**src/rtl/custom_timings_pkg.sv**
```systemverilog
// custom_timings: shared video timing constants and pixel types.
//   FRAME_WIDTH/FRAME_HEIGHT per geometry (NTSC 858x525, PAL 864x625),
//   rgb24_t pixel struct and the 8-entry colour-bar table.
package custom_timings;

    typedef struct packed {
        logic [7:0] r;
        logic [7:0] g;
        logic [7:0] b;
    } rgb24_t;

    localparam logic [10:0] FRAME_WIDTH_NTSC  = 11'd858;
    localparam logic [10:0] FRAME_WIDTH_PAL   = 11'd864;
    localparam logic [9:0]  FRAME_HEIGHT_NTSC = 10'd525;
    localparam logic [9:0]  FRAME_HEIGHT_PAL  = 10'd625;

    // White, yellow, cyan, green, magenta, red, blue, black.
    localparam rgb24_t BAR_COLOURS [8] = '{
        24'hFFFFFF, 24'hFFFF00, 24'h00FFFF, 24'h00FF00,
        24'hFF00FF, 24'hFF0000, 24'h0000FF, 24'h000000
    };

    function automatic logic [10:0] frame_width(input logic pal);
        return pal ? FRAME_WIDTH_PAL : FRAME_WIDTH_NTSC;
    endfunction

    function automatic logic [9:0] frame_height(input logic pal);
        return pal ? FRAME_HEIGHT_PAL : FRAME_HEIGHT_NTSC;
    endfunction

endpackage

```
**src/rtl/vdp_super_res_mixer_bars.sv**
```systemverilog
// vdp_colour_bars: colour-bar test pattern generator.
//   clk, reset (async, active-high), de_in : pixel clock / active video
//   bar_rgb : colour for the current de_in pixel (combinational from the
//             registered pixel counter)
module vdp_colour_bars
    import custom_timings::*;
#(
    parameter int unsigned BAR_WIDTH = 90
) (
    input  logic   clk,
    input  logic   reset,
    input  logic   de_in,
    output rgb24_t bar_rgb
);

    logic [9:0] pix_q, pix_d;
    logic [9:0] bar_idx;

    // pix_q counts the DE pixels already seen on this line, so it equals the
    // index of the pixel currently on de_in.
    always_comb begin
        pix_d = pix_q;
        if (!de_in)
            pix_d = '0;
        else if (pix_q != '1)
            pix_d = pix_q + 10'd1;
    end

    always_ff @(posedge clk or posedge reset) begin
        if (reset)
            pix_q <= '0;
        else
            pix_q <= pix_d;
    end

    always_comb begin
        bar_idx = pix_q / 10'(BAR_WIDTH);
        if (bar_idx > 10'd7)
            bar_idx = 10'd7;
        if (32'(pix_q) >= 8 * BAR_WIDTH)
            bar_rgb = '0;
        else
            bar_rgb = BAR_COLOURS[bar_idx[2:0]];
    end

endmodule

```
**src/rtl/vdp_super_res_mixer.sv**
```systemverilog
// vdp_super_res_mixer: final pixel selection ahead of the HDMI/DVI encoder.
//   clk, reset (async, active-high)
//   cx, cy, pal_mode       : timing counters and frame geometry
//   vdp_super              : super-res request, latched at the frame boundary
//   test_pattern_en        : force colour bars
//   de_in/hsync_in/vsync_in, legacy_*, high_res_* : phase-aligned video in
//   video_*, de_out, hsync_out, vsync_out : video out, PIPE_STAGES latency
//   super_active, frame_start : latched mode and boundary pulse
module vdp_super_res_mixer
    import custom_timings::*;
#(
    parameter int unsigned PIPE_STAGES = 2,
    parameter int unsigned BAR_WIDTH   = 90
) (
    input  logic        clk,
    input  logic        reset,
    input  logic [10:0] cx,
    input  logic [9:0]  cy,
    input  logic        pal_mode,
    input  logic        vdp_super,
    input  logic        test_pattern_en,
    input  logic        de_in,
    input  logic        hsync_in,
    input  logic        vsync_in,
    input  logic [7:0]  legacy_r,
    input  logic [7:0]  legacy_g,
    input  logic [7:0]  legacy_b,
    input  logic [7:0]  high_res_r,
    input  logic [7:0]  high_res_g,
    input  logic [7:0]  high_res_b,
    output logic [7:0]  video_r,
    output logic [7:0]  video_g,
    output logic [7:0]  video_b,
    output logic        de_out,
    output logic        hsync_out,
    output logic        vsync_out,
    output logic        super_active,
    output logic        frame_start
);

    if (PIPE_STAGES < 2 || PIPE_STAGES > 4) begin : g_bad_pipe
        $error("vdp_super_res_mixer: PIPE_STAGES must be 2..4");
    end

    rgb24_t                   bar_rgb;
    rgb24_t                   sel_rgb;
    rgb24_t [PIPE_STAGES-1:0] rgb_q, rgb_d;
    logic   [PIPE_STAGES-1:0] de_q, de_d;
    logic   [PIPE_STAGES-1:0] hs_q, hs_d;
    logic   [PIPE_STAGES-1:0] vs_q, vs_d;
    logic                     super_active_q, super_active_d;
    logic                     frame_start_q, frame_start_d;
    logic                     boundary;

    vdp_colour_bars #(
        .BAR_WIDTH(BAR_WIDTH)
    ) u_bars (
        .clk    (clk),
        .reset  (reset),
        .de_in  (de_in),
        .bar_rgb(bar_rgb)
    );

    always_comb begin
        boundary = (cx == frame_width(pal_mode) - 11'd1) &&
                   (cy == frame_height(pal_mode) - 10'd1);
        super_active_d = boundary ? vdp_super : super_active_q;
        frame_start_d  = boundary;
    end

    // Selection reads super_active_q, so a boundary pixel still uses the
    // mode that was in effect before the latch.
    always_comb begin
        if (!de_in)
            sel_rgb = '0;
        else if (test_pattern_en)
            sel_rgb = bar_rgb;
        else if (super_active_q)
            sel_rgb = {high_res_r, high_res_g, high_res_b};
        else
            sel_rgb = {legacy_r, legacy_g, legacy_b};
    end

    always_comb begin
        rgb_d[0] = sel_rgb;
        de_d[0]  = de_in;
        hs_d[0]  = hsync_in;
        vs_d[0]  = vsync_in;
        for (int unsigned i = 1; i < PIPE_STAGES; i++) begin
            rgb_d[i] = rgb_q[i-1];
            de_d[i]  = de_q[i-1];
            hs_d[i]  = hs_q[i-1];
            vs_d[i]  = vs_q[i-1];
        end
    end

    always_ff @(posedge clk or posedge reset) begin
        if (reset) begin
            rgb_q          <= '0;
            de_q           <= '0;
            hs_q           <= '0;
            vs_q           <= '0;
            super_active_q <= 1'b0;
            frame_start_q  <= 1'b0;
        end else begin
            rgb_q          <= rgb_d;
            de_q           <= de_d;
            hs_q           <= hs_d;
            vs_q           <= vs_d;
            super_active_q <= super_active_d;
            frame_start_q  <= frame_start_d;
        end
    end

    assign video_r      = rgb_q[PIPE_STAGES-1].r;
    assign video_g      = rgb_q[PIPE_STAGES-1].g;
    assign video_b      = rgb_q[PIPE_STAGES-1].b;
    assign de_out       = de_q[PIPE_STAGES-1];
    assign hsync_out    = hs_q[PIPE_STAGES-1];
    assign vsync_out    = vs_q[PIPE_STAGES-1];
    assign super_active = super_active_q;
    assign frame_start  = frame_start_q;

endmodule

```
**config.mk**
```make
export PLATFORM = ihp-sg13g2
export DESIGN_NAME = vdp_super_res_mixer
export DESIGN_NICKNAME = d
export VERILOG_FILES = /design/src/rtl/custom_timings_pkg.sv /design/src/rtl/vdp_super_res_mixer_bars.sv /design/src/rtl/vdp_super_res_mixer.sv
export SDC_FILE = /design/constraint.sdc
export NUM_CORES = 1
export LEC_CHECK = 0
export BUFFER_PORTS_ARGS = -buffer_cell sg13g2_buf_2
export CORE_AREA = 35 35 138 152
export CTS_BUF_LIST = sg13g2_buf_4 sg13g2_buf_8 sg13g2_buf_16
export DETAILED_ROUTE_END_ITERATION = 12
export DIE_AREA = 0 0 173 187
export HOLD_SLACK_MARGIN = 0.06
export MAX_ROUTING_LAYER = Metal4
export PLACE_DENSITY = 0.89
export SLEW_MARGIN = 10
export SYNTH_ARGS = -nofsm -noshare
export SYNTH_HDL_FRONTEND = slang
export SYNTH_SLANG_ARGS = --single-unit
```
**constraint.sdc**
```tcl
create_clock -name clk -period 2.1 [get_ports clk]
set_clock_uncertainty 0.1 [all_clocks]
set_input_delay 0 -clock clk [delete_from_list [all_inputs] [get_ports clk]]
set_output_delay 0 -clock clk [all_outputs]
set_load 0.05 [all_outputs]
```
==> qor.txt, run 1 <==
Nets - 620
Post-Synthesis Cells - 335
Gr ovfl total - 0
Worst-skew pair later-pin latency - 0.45 ns
Synth cell count leaders - dfrbpq_1 (66), and2_1 (26), nand2_1 (25)
Rel. slew slack - 87.01%
Yosys top cell by area - dfrbpq_1
ANT cells - 0
Status - finished with violations
RR Endpoint - rgb_d[46]
Post-Syn Nets - 412
Hold WS - 0.09410 ns
Startpoint Class - flop
Metal4 Wirelength - 3.144 mm
Peak Freq - 0.4492 GHz
I/O Pins - 106
Gpl congestion - 0.7512
# DRC - 0
Fillers - 375
Top cells by area, synth - dfrbpq_1 (53%), mux2_1 (7.2%), and2_1 (3.9%)
Slew @ Worst Pin - 0.3257 ns
Clk root buf - buf_4
CTS H-tree lvls - 4
Final design utilization - 76.96%
Slowest stage cell, crit path - nor4_1
# rows - 30
Share of layout cells above drive strength 1 - 25.05%
Netlist Area Pre-Place - 6060 um2
Count leader, synth - dfrbpq_1
Critical setup path kind - reg2reg
Initial Util - 52.02%
Detailed-routed wire length on Metal3 - 8.325 mm
Die area - 32350 um2
Final setup TNS - -0.5385 ns
Tapcells - 0
Hold path depth - 0
WL/cell - 40.08 um
Drt pass-1 iters - 6
Final min period - 2.226 ns
Worst Hold Launch - vs_q[0]
Slew Viols, Final - 0
Largest net degree at the start of global routing - 17
Vias in the first global route - 3540
Initial antenna violation count - 0
Width of the die - 173 um
Iteration-0 DRC Markers - 334
Maximum vdd drop - 16360 uV
Hold Fails Final Rpt - 0
Period Utilization, post-route - 106.0%
FF-to-FF Start - u_bars.pix_q[8]
Crit path capture type - flop
Worst Hold End - vs_q[1]
Num CTS Buffers - 17
Crit Path Max Fanout - 8
Length of routed wiring on Metal2 - 10.77 mm
Worst reg2reg setup slack - -0.13 ns
Top cell by count, worst path - o21ai_1
Post-synth cell types - 31
DIE HEIGHT - 187 um
Failing checks - max-fanout violations, negative setup slack
Post-synthesis sequential area ratio - 53.36%
# setup viols final - 8
# port buffers - 105
Total Wirelength - 22.24 mm
Reg area - 3239 um2
Synth top area share - 53.36%
Dpl hpwl - 11.70 mm
GRT Total Usage - 11.55%
Non-filler cells, final - 555
Hold crit path type - reg2reg
Critical path's largest stage delay - 0.31 ns
Synthesis Warnings - 1
Vias per cell - 7.099
CTS Sinks - 66
Flops & latches, synth - 66
Leak pwr - 273.5 nW
Max-fanout violation count - 1
CTS tree - done
Worst R2R Path Depth - 13
Reg clk slew, reported paths - 0.04 ns
Layout area overhead - 47.93%
Vias - 3940
Prevailing post-synth register cell - dfrbpq_1
Placed Cells incl. Taps - 449
ANT nets after route - 0
Arrival @ worst endpoint - 2.45 ns
Multi-input gate area - 2527 um2
Core ar. - 11650 um2
Worst EP required - 2.33 ns
Worst-path cell chain - buf_2 > o21ai_1 > nor2_1 > or2_1 > o21ai_1 > buf_1 > a21oi_1 > nor4_1 > nor3_1 > o21ai_1 > buf_2 > buf_1 > nand3_1
Clock Path Buffers - 2
Power per standard cell area - 426.4 nW/um2
Pre-CTS setup slack - 0.1074 ns
Max Cap Viol - 0
Global-route wire length before repair - 29.29 mm
Synthesized area per cell - 18.09 um2
PnR worst setup slack - -0.1261 ns
==> layout by cell type, fill, tap and decap left out, types with 2 or more instances in the layout <==
| cell type | count |
|---|---|
| buf_2 | 110 |
| dlygate4sd3_1 | 66 |
| dfrbpq_1 | 63 |
| buf_1 | 35 |
| nand2_1 | 25 |
| and2_1 | 25 |
| mux2_1 | 24 |
| a21oi_1 | 24 |
| inv_1 | 21 |
| o21ai_1 | 21 |
| nand3_1 | 20 |
| nor2_1 | 17 |
| buf_16 | 16 |
| nor2b_1 | 14 |
| a21o_1 | 12 |
| nor3_1 | 7 |
| nor4_1 | 7 |
| a22oi_1 | 6 |
| a221oi_1 | 5 |
| nand4_1 | 5 |
| xnor2_1 | 5 |
| a21oi_2 | 3 |
| nand2b_1 | 3 |
| or3_1 | 3 |
| dfrbpq_2 | 3 |
| or2_1 | 2 |
| nand3b_1 | 2 |
| xor2_1 | 2 |
| buf_4 | 2 |
==> kinds of logic after synthesis <==
logic type	share of synthesized area, %
xor gates and xnor gates	1.677
DFF	53.36
muxes	7.186
AOI/OAI and AO/OA	12.45
buffers and inverters	5.210
and+or+nand+nor	20.12
==> critical path, delay by kind of cell, from the launching register on <==
kind                   cells  cell delay (ns)
buffers and inverters      4             0.48
AOI/OAI and AO/OA          4             0.55
and+or+nand+nor            5             0.74
DFF                        1             0.22
==> where the power goes <==
part | total, mW | switching [mW] | internal, mW
Combinational | 0.325 | 0.171 | 0.153
Clock | 1.71 | 0.527 | 1.18
Sequential | 1.79 | 0.0224 | 1.77
==> per-stage QoR <==
stage,power [mW],area (um2)
finish,3.823,8965
global route,3.896,8965
CTS,3.752,8865
detailed placement,2.027,6971
global placement,2.016,6971
floorplan,1.925,6060
==> area by class of cell <==
cell class	instances	share of cell area, %
sequential	66	36.13
multi-input combinational	239	28.19
timing repair buffer	212	26.15
clock buffer	17	8.257
clock inverter	14	0.8500
inverter	7	0.4250
==> worst max path at each step <==
stage	startpoint	end	depth (start not counted)
2_1_floorplan	u_bars.pix_q[7]	rgb_d[24]	11
3_3_place_gp	u_bars.pix_q[6]	rgb_d[46]	9
3_5_place_dp	u_bars.pix_q[6]	rgb_d[43]	9
4_1_cts	u_bars.pix_q[6]	rgb_d[42]	9
5_1_grt	u_bars.pix_q[8]	rgb_d[46]	13
6_report	u_bars.pix_q[8]	rgb_d[46]	13
==> flip-flops by register name, indices dropped and copies added, names as in the netlist <==
register / count
hs_q: 2
u_bars.pix_q: 10
vs_q: 2
super_active: 1
rgb_d: 24
video_b: 8
frame_start: 1
de_q: 2
video_g: 8
video_r: 8
==> metal layers <==
layer   up-vias  global-route usage, %  part of all wire (%)
Metal5        -                      -                     0
Metal4        0                  1.501                    14
Metal3      395                  10.89                    37
Metal2     1888                  22.49                    48
Metal1     1657                      -                     -
==> repair_timing <==
action | CTS | global route
hold endpoints to repair | 61 | 0
endpoints found under the setup margin | 0 | 16
hold buffers | 66 | 0
gates resized for setup | 0 | 11
setup buffers | 0 | 9
(Power assumes the default switching activity.)
==> run 2: changes to the inputs <==
- RECOVER_POWER: default -> 100
==> qor.txt, run 2 (synthesis gave the netlist of run 1 again) <==
Status - finished with violations
Failing checks - max-fanout violations, negative setup slack
Initial Util - 52.02% (unchanged)
Sw Ratio - 18.78% (-0.065 points)
Share of layout cells above drive strength 1 - 19.46% (-5.6 points)
Most frequent cells in the layout - buf_2 (79), dlygate4sd3_1 (66), buf_1 (66)
Peak Freq - 0.4479 GHz (-0.28%)
Core ar. - 11650 um2 (unchanged)
Total Power - 3.809 mW (-0.37%)
Fillers - 402 (+7.2%)
Slew @ Worst Pin - 0.3257 ns (-0.00005507 ns)
Dpl hpwl - 11.70 mm (unchanged)
Crit Path Max Fanout - 8 (unchanged)
Delay-heaviest family, CP - simple AND/OR/NAND/NOR gates
Worst Hold Launch - vs_q[0]
CTS Sinks - 66 (unchanged)
Largest net degree at the start of global routing - 17 (unchanged)
Arrival @ worst endpoint - 2.46 ns (about the same)
WP buf/inv - 4 (unchanged)
Width of the die - 173 um (unchanged)
Hold Fails Final Rpt - 0 (unchanged)
FF-to-FF Start - u_bars.pix_q[8]
Gr ovfl total - 0 (unchanged)
# DRC - 0 (unchanged)
DIE HEIGHT - 187 um (unchanged)
# rows - 30 (unchanged)
Slowest stage cell, crit path - nor4_1
Sequential share of power - 47.0% (+0.2 points)
# setup viols final - 14 (+6)
Layout area overhead - 47.01%
Top cell by count, worst path - o21ai_1
Clock Path Buffers - 2 (unchanged)
Global-route wire length before repair - 29.29 mm (unchanged)
Total Wirelength - 22.22 mm (-0.12%)
Vias - 3960 (+0.51%)
Final instance area - 8909 um2 (-0.63%)
NetSw - 0.7154 mW (-0.71%)
Placed Cells incl. Taps - 449 (unchanged)
Period Utilization, post-route - 106.3% (+0.30 points)
Vias in the first global route - 3540 (unchanged)
WL/cell - 40.03 um (-0.12%)
Clock share of power - 44.7% (about the same)
Crit path capture type - flop
Beginning of the critical path - u_bars.pix_q[8]
Final min period - 2.232 ns (+0.006271 ns)
Combinational power share - 8.3% (-0.2 points)
Maximum vdd drop - 16220 uV (-0.84%)
Max-fanout violation count - 1 (unchanged)
Gpl congestion - 0.7512 (unchanged)
DP Area - 6971 um2 (unchanged)
Num CTS Buffers - 17 (unchanged)
# port buffers - 105 (unchanged)
Power per standard cell area - 427.5 nW/um2 (+0.26%)
Drt pass-1 iters - 5 (-1)
Leak pwr - 271.1 nW (-0.86%)
Commonest non-fill, non-tap cell in the layout - buf_2
Vias per cell - 7.135 (+0.51%)
Cell internal pwr - 3.093 mW (-0.29%)
CTS tree - done
Tapcells - 0 (unchanged)
Multi-input gate area - 2527 um2 (unchanged)
Non-filler cells, final - 555 (unchanged)
Max reg flops - 24 (unchanged)
Clk root buf - buf_4
ANT cells - 0 (unchanged)
PnR worst setup slack - -0.1324 ns (-0.006271 ns)
CTS H-tree lvls - 4 (unchanged)
Worst-skew pair later-pin latency - 0.45 ns (about the same)
Pre-CTS setup slack - 0.1074 ns (unchanged)
Reg clk slew, reported paths - 0.04 ns (about the same)
GRT Total Usage - 11.55% (unchanged)
Startpoint Class - flop
Slew Viols, Final - 0 (unchanged)
I/O Pins - 106 (unchanged)
Max Cap Viol - 0 (unchanged)
Worst EP required - 2.32 ns (about the same)
Die area - 32350 um2 (unchanged)
Rel. slew slack - 87.01% (about the same)
Iteration-0 DRC Markers - 348 (+4.2%)
Nets - 620 (unchanged)
Reg area - 3239 um2 (unchanged)
Critical setup path kind - reg2reg
ANT nets after route - 0 (unchanged)
Initial antenna violation count - 0 (unchanged)
Worst-path cell chain - buf_2 > o21ai_1 > nor2_1 > or2_1 > o21ai_1 > buf_1 > a21oi_1 > nor4_1 > nor3_1 > o21ai_1 > buf_2 > buf_1 > nand3_1
Hold crit path type - reg2reg
Critical path's largest stage delay - 0.32 ns (about the same)
Worst reg2reg setup slack - -0.13 ns (about the same)
## run 2: layout make-up
type                    instances  share of cell area [%]
clock inverters                14                  0.8554
inverters                       7                  0.4277
multi-input cells             239                   28.37
flip-flops and latches         66                   36.35
clock buffers                  17                   8.310
repair buffers                212                   25.68
## run 2: power groups by stage
stage               combinational [mW]  clock (mW)  sequential, mW
floorplan                       0.0671           0            1.86
global route                     0.332        1.76            1.79
detailed placement               0.231           0            1.80
finish                           0.315        1.70            1.79
CTS                              0.304        1.67            1.78
global placement                 0.222           0            1.79
## run 2: stage by stage
stage	hold slack, ns	TNS [ns]	utilization [%]
2_1_floorplan	-0.06777	0	-
3_3_place_gp	-0.008077	0	59.84
3_5_place_dp	-0.006987	0	59.84
4_1_cts	0.07244	0	76.11
5_1_grt	0.09569	-1.466	76.48
6_report	0.09562	-0.7101	76.48
## run 2: worst paths after layout
| kind | endpoint | depth (start not counted) |
|---|---|---|
| setup / recovery | rgb_d[46] | 13 |
| hold reg to reg | vs_q[1] | 0 |
| min in group asynchronous | rgb_d[28] | 3 |
| max in group asynchronous | rgb_d[37] | 6 |
| hold / removal | vs_q[1] | 0 |
| setup reg to reg | rgb_d[46] | 13 |
## run 2: what timing repair did
action	4_1_cts	5_1_grt
setup buffers	0	9
hold buffers	66	0
gates resized for setup	0	11
setup endpoints to repair	0	16
endpoints found under the hold margin	61	0
## run 2: layer usage
metal / global-route usage [%] / vias to the layer above / wire length, um
Metal1: - / 1661 / -
Metal3: 10.89 / 405 / 8297
Metal5: - / - / 0
Metal2: 22.49 / 1894 / 10550
Metal4: 1.501 / 0 / 3365
## run 2: worst reg2reg max path: stages, from the launching register on
cell and delay [ns]:
dfrbpq_1 0.22, buf_2 0.14, o21ai_1 0.14, nor2_1 0.07, or2_1 0.15, o21ai_1 0.16, buf_1 0.12, a21oi_1 0.18
nor4_1 0.32, nor3_1 0.13, o21ai_1 0.08, buf_2 0.13, buf_1 0.09, nand3_1 0.08
==> run 3: changes to the inputs <==
- PLACE_DENSITY: 0.89 -> default
- PLACE_DENSITY_LB_ADDON: default -> 0.05
==> qor.txt, run 3 (synthesis gave the netlist of run 1 again) <==
DIE HEIGHT - 187 um (unchanged)
Gr ovfl total - 0 (unchanged)
Post-CTS Setup Bufs - 0 (unchanged)
Most frequent cells in the layout - buf_2 (75), dfrbpq_1 (66), dlygate4sd3_1 (63), buf_1 (63), and2_1 (26)
Combinational power share - 7.8% (-0.5 points)
Detailed-routed wire length on Metal3 - 5.805 mm (-30%)
Hold Fails Final Rpt - 0 (unchanged)
Slew @ Worst Pin - 0.3202 ns (-0.005462 ns)
Max reg flops - 24 (unchanged)
Vias in the first global route - 3149 (-11%)
Setup repair after global routing missed its margin - no
Largest net degree at the start of global routing - 17 (unchanged)
Iteration-0 DRC Markers - 154 (-56%)
GRT Total Usage - 9.008% (-2.5 points)
Tapcells - 0 (unchanged)
# port buffers - 105 (unchanged)
Worst-skew pair later-pin latency - 0.45 ns (about the same)
Reg clk slew, reported paths - 0.03 ns (about the same)
Worst EP required - 2.33 ns (about the same)
PnR worst setup slack - 0.1291 ns (+0.2615 ns)
CTS H-tree lvls - 4 (unchanged)
Sequential share of power - 47.9% (+0.9 points)
CTS tree - done
Dpl hpwl - 11.01 mm (-5.9%)
Num CTS Buffers - 17 (unchanged)
Critical path's largest stage delay - 0.26 ns (-0.06 ns)
# rows - 30 (unchanged)
Pre-CTS setup slack - 0.2025 ns (+0.09512 ns)
Metal4 Wirelength - 551 um (-84%)
Vias per cell - 5.827 (-18%)
Slew Viols, Final - 0 (unchanged)
I/O Pins - 106 (unchanged)
Maximum vdd drop - 5695 uV (-65%)
Commonest non-fill, non-tap cell in the layout - buf_2
Nets - 609 (-1.8%)
Slowest stage cell, crit path - and4_1
Vias - 3170 (-20%)
Status - finished with violations
Drt pass-1 iters - 4 (-1)
Critical setup path kind - reg2reg
Crit Path Max Fanout - 8 (unchanged)
NetSw - 0.6316 mW (-12%)
Sw Ratio - 16.97% (-1.8 points)
Initial antenna violation count - 0 (unchanged)
Arrival @ worst endpoint - 2.20 ns (-0.26 ns)
Cell internal pwr - 3.089 mW (-0.11%)
Peak Freq - 0.5074 GHz (+13%)
Rel. slew slack - 87.23% (+0.22 points)
# DRC - 0 (unchanged)
Global-route wire length before repair - 23.18 mm (-21%)
Max Cap Viol - 0 (unchanged)
Worst reg2reg setup slack - 0.13 ns (+0.26 ns)
Hold crit path type - in2reg
ANT nets after route - 0 (unchanged)
# setup viols final - 0 (-14)
Layout area overhead - 44.64%
Die area - 32350 um2 (unchanged)
Share of layout cells above drive strength 1 - 17.65% (-1.8 points)
Power per standard cell area - 424.5 nW/um2 (-0.69%)
Gpl congestion - 0.7091 (-5.6%)
Clock share of power - 44.3% (-0.4 points)
ANT cells - 0 (unchanged)
Post-CTS sizing - 0 (unchanged)
Final setup TNS - 0 ns (+0.7101 ns)
Clock Path Buffers - 2 (unchanged)
Width of the die - 173 um (unchanged)
WL/cell - 28.88 um (-28%)
Core ar. - 11650 um2 (unchanged)
CTS Sinks - 66 (unchanged)
Worst-path cell chain - or2_1 > a21oi_1 > nand2_1 > a21oi_1 > a22oi_1 > a21o_1 > mux2_1 > and4_1 > a21o_1
Final min period - 1.971 ns (-0.2615 ns)
Period Utilization, post-route - 93.85% (-12 points)
Total Wirelength - 15.71 mm (-29%)
Startpoint Class - flop
Leak pwr - 262.0 nW (-3.4%)
Length of routed wiring on Metal2 - 9.354 mm (-11%)
Clk root buf - buf_4
Max-fanout violation count - 1 (unchanged)
Failing checks - max-fanout violations
Crit path capture type - flop
Initial Util - 52.02% (unchanged)
run 3: worst paths after layout:
path | endpoint | start | cells past startpoint
min in group asynchronous | vs_q[1] | reset | 3
hold / removal | frame_start | cy[3] | 4
setup / recovery | rgb_d[31] | u_bars.pix_q[4] | 9
max in group asynchronous | u_bars.pix_q[0] | reset | 6
setup reg to reg | rgb_d[31] | u_bars.pix_q[4] | 9
hold reg to reg | video_b[7] | rgb_d[31] | 0
run 3: metrics by stage:
| step | hold WS (ns) | instances | power, mW | area (um2) | util (%) |
|---|---|---|---|---|---|
| finish | 0.04875 | 544 | 3.721 | 8765 | 75.25 |
| global route | 0.07996 | 544 | 3.832 | 8765 | 75.25 |
| CTS | 0.07523 | 545 | 3.747 | 8845 | 75.93 |
| detailed placement | -0.005618 | 450 | 2.024 | 6984 | 59.95 |
| global placement | -0.008953 | 450 | 2.020 | 6984 | 59.95 |
| floorplan | -0.06777 | 335 | 1.925 | 6060 | - |
run 3: area by class of cell:
class,instances,area [um2]
clock buffer,17,740.3
timing repair buffer,201,2166
fill,482,2883
clock inverter,14,76.20
sequential,66,3233
inverter,7,38.10
multi-input combinational,239,2511
run 3: critical path: cells and delay by family, from the launching register on:
family	cells	cell delay, ns
AOI/OAI and AO/OA	5	0.75
DFF	1	0.22
muxes	1	0.15
and+or+nand+nor	3	0.64
run 3: what timing repair did:
action / CTS / global route
hold endpoints to repair: 63 / 0
setup endpoints to repair: 0 / 1
hold buffers: 64 / 0
run 3: power groups by stage:
stage	combinational, mW	sequential, mW	clock [mW]
6_report	0.291	1.78	1.65
2_1_floorplan	0.0671	1.86	0
3_3_place_gp	0.226	1.79	0
3_5_place_dp	0.228	1.80	0
4_1_cts	0.296	1.78	1.67
5_1_grt	0.311	1.78	1.74
run 3: per-layer routing:
| layer | track usage (%) | part of all wire, % | vias to the layer above |
|---|---|---|---|
| Metal5 | - | 0 | - |
| Metal3 | 8.736 | 37 | 97 |
| Metal2 | 18.38 | 60 | 1436 |
| Metal1 | - | - | 1637 |
| Metal4 | 0 | 3.5 | 0 |
